<file path="config.mk">
export PLATFORM = asap7
export DESIGN_NAME = serial_paralelo_rx_flat
export DESIGN_NICKNAME = d
export VERILOG_FILES = /design/src/rtl/serial_paralelo_rx_if.sv /design/src/rtl/serial_paralelo_rx.sv /design/src/flat_wrapper.sv
export SDC_FILE = /design/constraint.sdc
export NUM_CORES = 1
export LEC_CHECK = 0
export BUFFER_PORTS_ARGS = -buffer_cell BUFx2_ASAP7_75t_R
export CAP_MARGIN = 10
export CORE_MARGIN = 1
export CORE_UTILIZATION = 30
export CORNER = BC
export CTS_CLUSTER_DIAMETER = 50
export DETAILED_ROUTE_END_ITERATION = 8
export PLACE_DENSITY = 0.59
export SLEW_MARGIN = 20
export SYNTH_ARGS = -nofsm -noshare
export SYNTH_HDL_FRONTEND = slang
export SYNTH_SLANG_ARGS = --single-unit
</file>
<file path="constraint.sdc">
# times in ps, capacitances in fF
create_clock -name clk32f -period 340 [get_ports clk32f]
set_input_delay 0 -clock clk32f [delete_from_list [all_inputs] [get_ports clk32f]]
set_output_delay 0 -clock clk32f [all_outputs]
set_load 0.5 [all_outputs]
</file>
<file path="src/rtl/serial_paralelo_rx_if.sv">
// rtl/serial_paralelo_rx_if.sv - serial link receive side signal bundle
interface serial_paralelo_rx_if;
    logic       data_in;
    logic [8:0] data_out;
    logic       byte_strobe;
    logic       active;

    modport master (
        output data_in,
        input  data_out,
        input  byte_strobe,
        input  active
    );

    modport slave (
        input  data_in,
        output data_out,
        output byte_strobe,
        output active
    );
endinterface

</file>
<file path="src/rtl/serial_paralelo_rx.sv">
// rtl/serial_paralelo_rx.sv - comma-aligned serial receiver
// Hunts for COMMA bit by bit, confirms SYNC_COUNT aligned commas, then emits one {valid, byte} per byte time.
module serial_paralelo_rx #(
    parameter logic [7:0] COMMA      = 8'hBC,
    parameter int         SYNC_COUNT = 4
) (
    input  logic                 clk32f,
    input  logic                 reset,
    serial_paralelo_rx_if.slave  bus
);

    typedef enum logic [1:0] {
        SEARCH = 2'd0,
        ALIGN  = 2'd1,
        ACTIVE = 2'd2
    } state_t;

    localparam logic [2:0] SYNC = 3'(SYNC_COUNT);

    state_t     state;
    // Only the seven most recent bits are kept; the eighth comes straight from data_in.
    logic [6:0] sr;
    logic [2:0] bit_cnt;
    logic [2:0] bc_cnt;
    logic [8:0] data_out_r;
    logic       byte_strobe_r;
    logic       active_r;

    logic [7:0] w;
    logic       is_comma;
    logic       boundary;

    assign w        = {sr, bus.data_in};
    assign is_comma = (w == COMMA);
    assign boundary = (bit_cnt == 3'd7);

    always_ff @(posedge clk32f or posedge reset) begin
        if (reset) begin
            state         <= SEARCH;
            sr            <= 7'h00;
            bit_cnt       <= 3'd0;
            bc_cnt        <= 3'd0;
            data_out_r    <= 9'h000;
            byte_strobe_r <= 1'b0;
            active_r      <= 1'b0;
        end else begin
            sr            <= w[6:0];
            byte_strobe_r <= 1'b0;
            case (state)
                SEARCH: begin
                    if (is_comma) begin
                        bit_cnt <= 3'd0;
                        bc_cnt  <= 3'd1;
                        if (SYNC == 3'd1) begin
                            state    <= ACTIVE;
                            active_r <= 1'b1;
                        end else begin
                            state <= ALIGN;
                        end
                    end
                end
                ALIGN: begin
                    bit_cnt <= bit_cnt + 3'd1;
                    // Mid-byte matches are ignored so shifted data cannot re-anchor the lane.
                    if (boundary) begin
                        if (is_comma) begin
                            bc_cnt <= bc_cnt + 3'd1;
                            if (bc_cnt + 3'd1 == SYNC) begin
                                state    <= ACTIVE;
                                active_r <= 1'b1;
                            end
                        end else begin
                            bc_cnt <= 3'd0;
                            state  <= SEARCH;
                        end
                    end
                end
                ACTIVE: begin
                    bit_cnt <= bit_cnt + 3'd1;
                    if (boundary) begin
                        data_out_r    <= {~is_comma, w};
                        byte_strobe_r <= 1'b1;
                    end
                end
                default: state <= SEARCH;
            endcase
        end
    end

    assign bus.data_out    = data_out_r;
    assign bus.byte_strobe = byte_strobe_r;
    assign bus.active      = active_r;

endmodule

</file>
<file path="src/flat_wrapper.sv">
// flat-port wrapper written by rule: the top's interface ports become plain ports
module serial_paralelo_rx_flat 
#(
    parameter logic [7:0] COMMA      = 8'hBC,
    parameter int         SYNC_COUNT = 4
)
  (clk32f, reset, bus_data_in, bus_data_out, bus_byte_strobe, bus_active);
  serial_paralelo_rx_if bus_i ();
  input  logic clk32f;
  input  logic reset;
  input wire logic [$bits(bus_i.data_in)-1:0] bus_data_in;
  output wire logic [$bits(bus_i.data_out)-1:0] bus_data_out;
  output wire logic [$bits(bus_i.byte_strobe)-1:0] bus_byte_strobe;
  output wire logic [$bits(bus_i.active)-1:0] bus_active;
  assign bus_i.data_in = bus_data_in;
  assign bus_data_out = bus_i.data_out;
  assign bus_byte_strobe = bus_i.byte_strobe;
  assign bus_active = bus_i.active;
  serial_paralelo_rx #(.COMMA(COMMA), .SYNC_COUNT(SYNC_COUNT)) u_core (.clk32f(clk32f), .reset(reset), .bus(bus_i));
endmodule
</file>
# Word level (Yosys, flattened, before mapping)
# Index checks and enable logic that the tools add are counted.
# classes
addsub	2
n_eq_ne	8
muxes	13
n_bitwise	2
reduce_logical	9
# ops
cell	n
3-bit 2-to-1 mux	4
3-bit one-hot mux with 2 select lines	2
8-bit equality test, second input constant	1
2-bit 2-to-1 mux	4
4-bit AND reduction	2
3-bit by 1-bit adder with 3-bit output, second input constant	2
3-bit equality test, second input constant	2
2-bit one-hot mux with 3 select lines	1
2-bit by 1-bit != test with 1-bit output, second input constant	2
2-bit AND reduction	2
2-bit nonzero test	2
3-bit != test, second input constant	1
3-bit AND reduction	1
2-bit by 1-bit equality test with 1-bit output, second input constant	1
2-bit equality test, second input constant	1
2-bit zero test	1
1-bit 2-to-1 mux	2
1-bit inverter	2
2-bit OR reduction	1
# word_totals
reg_bits	26
in_bits	3
output_inout_bits	11

# Depth between registers and ports, before layout
# Gate-level depths: netlist (run 1).
# depth
word_depth	6
ltp_mapped	7
ltp_nobuf	5

# Least setup slack after synthesis (run 1)
# No wires, ideal clock.
# synth_path
path_kind	register to register
start	register u_core.bit_cnt[0]
end	register u_core.data_out_r[1] (netlist: u_core.bus.data_out[1])
setup_time_ps	14.6
t_arrival_ps	167.6
t_required_ps	325.4
path_slack_ps	157.7
path_stages_with_launch	6
n_path_buf	1
period_less_slack_ps	182.3
cell_sequence	DFFASRHQNx1 > OR3x1 > OR3x1 > INVx3 > BUFx6f > OA21x2
# synth_between
elab_chain_len	2
# synth_rtl
item	line_no	text
start: declaration	serial_paralelo_rx.sv:23	logic [2:0] bit_cnt;
start signal: assignment	serial_paralelo_rx.sv:63	bit_cnt <= bit_cnt + 3'd1;
start signal: assignment	serial_paralelo_rx.sv:79	bit_cnt <= bit_cnt + 3'd1;
3-bit equality test	serial_paralelo_rx.sv:35	assign boundary = (bit_cnt == 3'd7);
2-bit AND reduction (no line)	-	
end signal: assignment	serial_paralelo_rx.sv:81	data_out_r <= {~is_comma, w};
end: declaration	serial_paralelo_rx.sv:25	logic [8:0] data_out_r;
# Every way passes these cells.
# A chain may end at the register's enable or synchronous reset.

# Final worst setup path (run 1)
# layout_path
start	register u_core.sr[3]
end	register u_core.active_r (netlist: u_core.bus.active)
# layout_between
elab_chain_len	2
# layout_rtl
item	line_no	text
start: declaration	serial_paralelo_rx.sv:22	logic [6:0] sr;
start signal: assignment	serial_paralelo_rx.sv:47	sr <= w[6:0];
8-bit equality test	serial_paralelo_rx.sv:34	assign is_comma = (w == COMMA);
4-bit AND reduction (no line)	-	
end signal: assignment	serial_paralelo_rx.sv:45	active_r <= 1'b0;
end signal: assignment	serial_paralelo_rx.sv:56	active_r <= 1'b1;
end signal: assignment	serial_paralelo_rx.sv:70	active_r <= 1'b1;
end: declaration	serial_paralelo_rx.sv:27	logic active_r;
# Every way passes these cells.

==> impl_metrics.tcl, run 1 <==
set metrics [dict create \
    outcome "complete, no violations" \
    grt-ovfl-total 0 \
    clk_pin_slew_ps 33 \
    drive_above_1_share_pct 29.7 \
    grt_usage_pct 3.81 \
    core_um2 58.8 \
    ctsResizeCount 0 \
    period_needed_ps 202 \
    final_area_um2 22.2 \
    async_reset_ff_share_pct 100 \
    cts_tree "built" \
    hold_violations 0 \
    synthCells 123 \
    worstSetupPathType "reg2reg" \
    maxCapViolations 0 \
    place_area_um2 21.4 \
    dp.cells 212 \
    hold_class "in2reg" \
    dieArea_um2 96.2 \
    final-setup-viol-count 0 \
    grt_pass1_wl_um 483 \
    fmaxAchievable_mhz 4960 \
    wl_m4_um 19 \
    die_height_um 9.81 \
    holdWs_ps 10.3 \
    cts-root-buf "BUFx2" \
    initial_core_util_pct 31.1 \
    num_io_pins 14 \
    yosysSeqAreaShare_pct 53.9 \
    ant_nets 0 \
    drc_errors 0 \
    post-route-period-util_pct 59.3 \
    total_power_uw 193 \
    ys_types 25 \
    synthesis.area_um2 18.3 \
    fin_tns_setup_ps 0 \
    diodes 0 \
    synthFlopType "DFFASRHQNx1" \
    num-fill-cells 296 \
    rows 28 \
    drt_iter0_drc 47 \
    setup_ws_ps 138 \
    finClkSkew_ps 4.89 \
    ys_ff_latch 26 \
    max_slew_margin_pct 50.8 \
    rsz0062_at_grt "no" \
    cts_sinks 26 \
    htree_levels 1 \
    hpwl_um 204 \
    portBuffers 13 \
    leakagePower_nw 9.85 \
    routed_wl_um 280 \
    slew_viol_final 0 \
    start_kind "flip-flop" \
    cellPowerDensity_nw_per_um2 8710 \
    layout.cells.non_filler 221 \
    critPathArrivalTime_ps 226 \
    nets 169 \
    wl_m2_um 119 \
    ir_worst_vdd_mv 2.21 \
    cp.required_ps 365 \
    wl_per_cell_um 1.27 \
    vias_per_cell 5.07 \
    via_count 1120 \
    cts_setup_buffers 0 \
    clock_path_buffers 2 \
    grt_max_degree 27 \
    max_slew.worst_pin.slew_ps 157 \
    clkLatencyLatePin_ps 38 \
    yosys_warnings 1 \
    grt_pass1_vias 1088 \
    dieWidth_um 9.81 \
    end_kind "flip-flop" \
    crit_path_max_fanout 11 \
    firstDrtPassIters 3 \
    cts_buffers 3 \
    dpl_worst_slack_ps 142 \
    place_congestion 0.498 \
    area_delta_synth_final_pct 21.4 \
    post-route-util_pct 37.8 \
    wl_m3_um 135 \
    avgSynthCellArea_um2 0.149 \
]
==> Yosys cell counts, drive strengths merged, types with 2 or more instances <==
cell type	instances	area, µm²
OAI21	3	0.350
AO21	4	0.350
AO221	3	0.467
OR3	4	0.350
OR4	2	0.204
NOR2	4	0.350
AND2	4	0.350
NOR3	4	0.642
DFFASRHQN	26	9.86
BUF	5	0.525
OR2	2	0.175
OA21	13	1.33
INV	26	1.21
NAND2	17	1.49
==> where the power goes <==
group          switching (mW)  leakage (nW)  internal [mW]
Sequential             0.0124          2.82         0.0866
Clock                  0.0334         0.283         0.0254
Combinational          0.0191          6.75         0.0165
Total                  0.0649          9.85          0.128
==> critical path, stage by stage, from the launching register on <==
cell and delay, ps:
DFFASRHQNx1 51, OR4x1 28, OR5x1 62, OR3x1 37, NAND2x1 10
==> kinds of logic (layout without fill, tap and decap cells) <==
family	count (synthesis)	in the layout	share of synthesized area, %
other	1	26	0.239
DFF	26	26	53.9
buffers and inverters	31	48	9.48
and+or+nand+nor	39	39	20.6
AOI/OAI and AO/OA	26	26	15.9
==> path summary, 6_finish.rpt <==
| check | startpoint | end | slack [ps] | depth (start not counted) |
|---|---|---|---|---|
| worst max register to register | u_core.sr[3]$_DFF_PP0_ | u_core.bus.active$_DFFE_PP0P_ | 138 | 4 |
| worst min register to register | u_core.sr[2]$_DFF_PP0_ | u_core.sr[3]$_DFF_PP0_ | 38 | 1 |
| min in group asynchronous | reset | u_core.bus.data_out[8]$_DFFE_PP0P_ | 10 | 3 |
| max in group asynchronous | reset | u_core.bus.data_out[5]$_DFFE_PP0P_ | 302 | 3 |
| worst max-delay path | u_core.sr[3]$_DFF_PP0_ | u_core.bus.active$_DFFE_PP0P_ | 138 | 4 |
| worst min-delay path | bus_data_in | u_core.sr[0]$_DFF_PP0_ | 10 | 5 |
==> layer usage <==
layer / vias up / global-route usage (%) / part of all wire [%]
M1: 446 / - / -
M2: 632 / 8.49 / 43
M3: 36 / 7.86 / 48
M4: 6 / 1.13 / 6.8
M5: 0 / 0.961 / 1.8
M6: 0 / 0 / 0
M7: - / 0 / 0
==> cells in the final DEF, fill, tap and decap left out <==
| master | n |
|---|---|
| DFFASRHQNx1 | 26 |
| TIEHIx1 | 26 |
| INVx1 | 22 |
| BUFx2 | 21 |
| NAND2x1 | 17 |
| OA21x2 | 13 |
| OR3x1 | 4 |
| NOR2x1 | 4 |
| AND2x2 | 4 |
| AO21x1 | 4 |
| NOR3x1 | 4 |
| INVx2 | 3 |
| OAI21x1 | 3 |
| OR4x1 | 2 |
| OR2x2 | 2 |
| AO221x2 | 2 |
| INVx3 | 1 |
| OR5x1 | 1 |
| AOI21x1 | 1 |
| AO221x1 | 1 |
| OA211x2 | 1 |
| AND3x1 | 1 |
| OA222x2 | 1 |
| BUFx8 | 1 |
==> registers in the layout, summed over array words and instances, names as in the netlist <==
register                cells
u_core.bc_cnt               3
u_core.bus.byte_strobe      1
u_core.state                2
u_core.bus.data_out         9
u_core.bus.active           1
u_core.sr                   7
u_core.bit_cnt              3
==> layout make-up <==
type / instances / area, µm² / share of cell area (%)
clock buffer: 4 / 0.394 / 1.77
sequential: 26 / 9.86 / 44.4
tie: 26 / 1.14 / 5.12
timing repair buffer: 18 / 1.31 / 5.91
tap: 56 / 1.63 / 7.35
multi-input combinational: 65 / 6.66 / 30.0
inverter: 26 / 1.21 / 5.45
==> what timing repair did <==
| action | in CTS | in global routing |
|---|---|---|
| setup endpoints to repair | 0 | 0 |
| hold buffers | 5 | 0 |
| endpoints found under the hold margin | 7 | 0 |
No activity file was read; power rests on OpenSTA's default activity.
==> run 2, diff against run 1 <==
--- a/config.mk
+++ b/config.mk
@@ -5,6 +5,7 @@
 export SDC_FILE = /design/constraint.sdc
 export NUM_CORES = 1
 export LEC_CHECK = 0
+export ABC_AREA = 1
 export BUFFER_PORTS_ARGS = -buffer_cell BUFx2_ASAP7_75t_R
 export CAP_MARGIN = 10
 export CORE_MARGIN = 1
==> constraint.sdc (replaced) <==
# times in ps, capacitances in fF
create_clock -name clk32f -period 200 [get_ports clk32f]
set_input_delay 0 -clock clk32f [delete_from_list [all_inputs] [get_ports clk32f]]
set_output_delay 0 -clock clk32f [all_outputs]
set_load 0.5 [all_outputs]
==> impl_metrics.tcl, run 2 <==
set metrics [dict create \
    outcome "complete, no violations" \
    wl_m2_um 128 \
    avgSynthCellArea_um2 0.142 \
    p_seq_share_pct 57.8 \
    initial_core_util_pct 30.5 \
    hold_class "in2reg" \
    firstDrtPassIters 3 \
    num_io_pins 14 \
    grt-ovfl-total 0 \
    grt_usage_pct 3.67 \
    period_needed_ps 180 \
    die_height_um 10.2 \
    async_reset_ff_share_pct 100 \
    crit_path_max_fanout 19 \
    portBuffers 13 \
    wl_m3_um 134 \
    cts_tree "built" \
    clk_pin_slew_ps 33 \
    ys_ff_latch 26 \
    final_area_um2 24.2 \
    critPathArrivalTime_ps 206 \
    yosys-top-cells-area "DFFASRHQNx1 49%, NOR2x1 11%, INVx1 6.3%" \
    synthFlopType "DFFASRHQNx1" \
    slew_viol_final 0 \
    grt_pass1_vias 1048 \
    p_sw_share_pct 30.7 \
    end_kind "flip-flop" \
    synth_top_area_share_pct 48.9 \
    ys_types 23 \
    final-setup-viol-count 0 \
    yosysSeqAreaShare_pct 48.9 \
    leakagePower_nw 11.4 \
    rsz0062_at_grt "no" \
    vias_per_cell 4.75 \
    cellPowerDensity_nw_per_um2 11000 \
    synth.most_common_cell "INVx1" \
    hold_violations 0 \
    htree_levels 1 \
    largest_reg_flops 9 \
    clkLatencyLatePin_ps 38 \
    core_um2 66.0 \
    synth_top_cell_by_area "DFFASRHQNx1" \
    dieWidth_um 10.2 \
    drive_above_1_share_pct 25.0 \
    max_slew_margin_pct 50.4 \
    ys_top_cells_by_count "29 x INVx1, 26 x DFFASRHQNx1, 25 x NOR2x1, 14 x NAND2x1" \
    hpwl_um 218 \
    p_clk_share_pct 31.7 \
    start_kind "flip-flop" \
    cp_slowest_cell "DFFASRHQNx1" \
    routed.top_layer "M5" \
    nets 192 \
    diodes 0 \
    final_common_cell "INVx1" \
    layout.cells.non_filler 248 \
    finClkSkew_ps 4.32 \
    cp.required_ps 226 \
    grt_max_degree 27 \
    clock_path_buffers 2 \
    worstSetupPathType "reg2reg" \
    power_frac_comb_pct 10.5 \
    p_switching_uw 81.6 \
    yosys_warnings 1 \
    rows 30 \
    place_area_um2 23.5 \
    drc_errors 0 \
    place_congestion 0.483 \
    grt_pass1_wl_um 478 \
    crit_top_cell "NOR2x2" \
    fin_tns_setup_ps 0 \
    wl_m4_um 11 \
    intPower_uw 184 \
    layout_common_cells "29 x INVx1, 26 x DFFASRHQNx1, 26 x TIEHIx1, 25 x NOR2x1, 21 x BUFx2" \
    synthesis.area_um2 20.2 \
    max_stage_delay_ps 60 \
    cts_buffers 3 \
    path_cells "INVx3 > NOR2x2 > INVx4 > NOR2x2 > NAND2x1 > OA21x2" \
    ir_worst_vdd_mv 3.31 \
    dieArea_um2 104 \
    holdWs_ps 8.54 \
    cts-root-buf "BUFx2" \
    wl_per_cell_um 1.14 \
    cts_sinks 26 \
    area_delta_synth_final_pct 19.9 \
    dp.cells 239 \
    fmaxAchievable_mhz 5540 \
    maxCapViolations 0 \
    max_slew.worst_pin.slew_ps 159 \
    ant_nets 0 \
    via_count 1177 \
    post-route-period-util_pct 90.2 \
    synthCells 142 \
    drt_iter0_drc 14 \
    routed_wl_um 282 \
]
==> run 2: changes by cell type in the layout (fill, tap and decap cells not counted), sizes merged, moves of 5 or more <==
cell / delta
AOI21: +7
INV: +8
AO21: +5
OA21: -12
NOR2: +23
==> run 2: power by group through the flow <==
stage / registers (mW) / clock network (mW) / logic, mW
finish: 0.154 / 0.0842 / 0.0279
CTS: 0.154 / 0.0876 / 0.0282
floorplan: 0.158 / 0 / 0.0195
global route: 0.154 / 0.0930 / 0.0300
detailed placement: 0.158 / 0 / 0.0260
global placement: 0.158 / 0 / 0.0259
==> run 2: through the flow <==
stage | setup WS, ps | util (%) | power (mW)
after floorplan | 41.5 | - | 0.177
final | 19.6 | 36.6 | 0.266
after global routing | 15.7 | 36.6 | 0.277
after CTS | 21.7 | 36.6 | 0.270
after detailed placement | 27.1 | 35.6 | 0.184
after global placement | 28.9 | 35.6 | 0.184
==> run 2: path summary, 6_finish.rpt <==
kind                                               startpoint                                 end  slack (ps)  cells after the start
worst max-delay path              u_core.state[0]$_DFFE_PP0P_  u_core.bus.data_out[7]$_DFFE_PP0P_          20                      6
worst min-delay path                              bus_data_in              u_core.sr[0]$_DFF_PP0_           9                      5
worst max register to register    u_core.state[0]$_DFFE_PP0P_  u_core.bus.data_out[7]$_DFFE_PP0P_          20                      6
worst min register to register  u_core.bus.active$_DFFE_PP0P_       u_core.bus.active$_DFFE_PP0P_          37                      1
max in group asynchronous                               reset        u_core.bc_cnt[1]$_DFFE_PP0P_         163                      3
min in group asynchronous                               reset  u_core.bus.data_out[7]$_DFFE_PP0P_           9                      3
==> run 2: layout make-up <==
class	instances	area, µm²
Clock buffer	3	0.219
Inverter	33	1.55
Clock inverter	1	0.0729
Timing Repair Buffer	19	1.40
Tie cell	26	1.14
Multi-Input combinational cell	80	8.18
Tap cell	60	1.75
Sequential cell	26	9.86
Fill cell	375	41.9
==> run 2: logic make-up after synthesis <==
group,share of synthesized area (%)
AO/OA/AOI/OAI,13.7
XOR/XNOR,2.39
buffers and inverters,10.3
flip-flops,48.9
other,0.217
AND/OR/NAND/NOR,24.5
==> run 2: worst max-delay path: cells and delay by family (launching register included) <==
| family | cells | cell delay [ps] |
|---|---|---|
| buf+inv | 2 | 29 |
| flops | 1 | 60 |
| compound gates | 1 | 17 |
| simple gates | 3 | 56 |
==> run 2: per-layer routing <==
metal  up-vias  global-route usage, %
M1         487                      -
M5           0                   1.81
M3          25                   6.69
M7           -                      0
M6           0                      0
M2         655                   8.55
M4          10                   1.09
==> run 2: repair_timing <==
item	4_1_cts	5_1_grt
hold buffers	5	0
setup buffers	0	0
hold endpoints to repair	10	0
gates resized for setup	0	0
==> run 3, diff against run 2 <==
--- a/config.mk
+++ b/config.mk
@@ -11,6 +11,7 @@
 export CORE_MARGIN = 1
 export CORE_UTILIZATION = 30
 export CORNER = BC
+export CTS_BUF_LIST = BUFx16f_ASAP7_75t_R
 export CTS_CLUSTER_DIAMETER = 50
 export DETAILED_ROUTE_END_ITERATION = 8
 export PLACE_DENSITY = 0.59
==> impl_metrics.tcl, run 3 (synthesis results as in run 2) <==
set metrics [dict create \
    cts-root-buf "BUFx16f" \
    largest_reg_flops 9 \
    total_power_uw 395 \
    area_delta_synth_final_pct 22.9 \
    clock_path_buffers 2 \
    post-route-period-util_pct 88.4 \
    period_needed_ps 177 \
    max_slew.worst_pin.slew_ps 157 \
    layout.cells.non_filler 246 \
    place_congestion 0.483 \
    num_io_pins 14 \
    final-setup-viol-count 0 \
    final_common_cell "INVx1" \
    drt_iter0_drc 16 \
    clk_pin_slew_ps 10 \
    worstSetupPathType "reg2reg" \
    crit_path_max_fanout 19 \
    portBuffers 13 \
    hold_path_depth 4 \
    wl_m2_um 128 \
    dieWidth_um 10.2 \
    ant_nets 0 \
    grt_pass1_vias 1050 \
    cellPowerDensity_nw_per_um2 16000 \
    outcome "complete, no violations" \
    start_kind "flip-flop" \
    clkLatencyLatePin_ps 30 \
    wl_m4_um 11 \
    ff2ff_path_depth 6 \
    rows 30 \
    nets 190 \
    hpwl_um 218 \
    initial_core_util_pct 30.5 \
    drive_above_1_share_pct 24.2 \
    grt_usage_pct 3.61 \
    wl_per_cell_um 1.14 \
    cts_sinks 26 \
    cts_buffers 3 \
    diodes 0 \
    maxCapViolations 0 \
    fin_tns_setup_ps 0 \
    post-route-util_pct 37.5 \
    end_kind "flip-flop" \
    vias_per_cell 4.76 \
    rsz0062_at_grt "no" \
    wl_m3_um 133 \
    ir_worst_vdd_mv 5.80 \
    finClkSkew_ps 2.01 \
    grt-ovfl-total 0 \
    drc_errors 0 \
    dieArea_um2 104 \
    max_slew_margin_pct 50.9 \
    grt_pass1_wl_um 471 \
    fmaxAchievable_mhz 5650 \
    core_um2 66.0 \
    die_height_um 10.2 \
    dp.cells 239 \
    firstDrtPassIters 3 \
    cp.required_ps 215 \
    critPathArrivalTime_ps 192 \
    via_count 1171 \
    grt_max_degree 27 \
    cts_setup_buffers 0 \
    routed_wl_um 280 \
    slew_viol_final 0 \
    hold_violations 0 \
    layout_common_cells "29 x INVx1, 26 x DFFASRHQNx1, 26 x TIEHIx1, 25 x NOR2x1, 16 x BUFx2" \
    hold_class "in2reg" \
    cts_tree "built" \
    htree_levels 1 \
    leakagePower_nw 12.1 \
]
-- run 3: final cells by class --
cell class / instances / area (µm²)
timing repair buffer: 17 / 1.25
inverter: 33 / 1.55
clock buffer: 3 / 0.962
tap: 60 / 1.75
fill: 372 / 41.3
clock inverter: 1 / 0.0729
sequential: 26 / 9.86
multi-input combinational: 80 / 8.18
tie: 26 / 1.14
-- run 3: worst max-delay path, cell delays in order, from the launching register on --
cell and delay [ps]:
DFFASRHQNx1 54, INVx3 18, NOR2x2 14, INVx4 11
NOR2x2 27, NAND2x1 16, OA21x2 17
-- run 3: what timing repair did --
action | 4_1_cts | 5_1_grt
resized for setup | 0 | 0
setup endpoints to repair | 0 | 0
endpoints found under the hold margin | 2 | 0
hold buffers | 3 | 0
-- run 3: final timing paths --
path                                               start                                 end  slack, ps
max reg2reg                  u_core.state[0]$_DFFE_PP0P_  u_core.bus.data_out[7]$_DFFE_PP0P_         23
max in group asynchronous                          reset       u_core.bus.active$_DFFE_PP0P_        165
min in group asynchronous                          reset    u_core.bus.byte_strobe$_DFF_PP0_         10
min reg2reg                u_core.bus.active$_DFFE_PP0P_       u_core.bus.active$_DFFE_PP0P_         38
max                          u_core.state[0]$_DFFE_PP0P_  u_core.bus.data_out[7]$_DFFE_PP0P_         23
min                                          bus_data_in              u_core.sr[0]$_DFF_PP0_         10
-- run 3: power by group --
group | internal [mW] | total (mW) | switching (mW)
Sequential | 0.151 | 0.155 | 0.00460
Clock | 0.140 | 0.213 | 0.0730
Combinational | 0.0109 | 0.0270 | 0.0161
-- run 3: routing by layer --
layer | track usage [%] | part of all wire [%]
M3 | 6.66 | 48
M6 | 0 | 0
M7 | 0 | 0
M2 | 8.37 | 46
M5 | 1.68 | 2.1
M4 | 1.09 | 3.9
-- run 3: per-stage QoR --
stage	setup slack [ps]	hold WS, ps	area, µm²
global placement	28.9	5.14	23.5
CTS	25.6	9.78	24.8
detailed placement	27.1	5.30	23.5
floorplan	41.5	-9.97	21.2
global route	19.7	10.4	24.8
finish	23.1	9.50	24.8
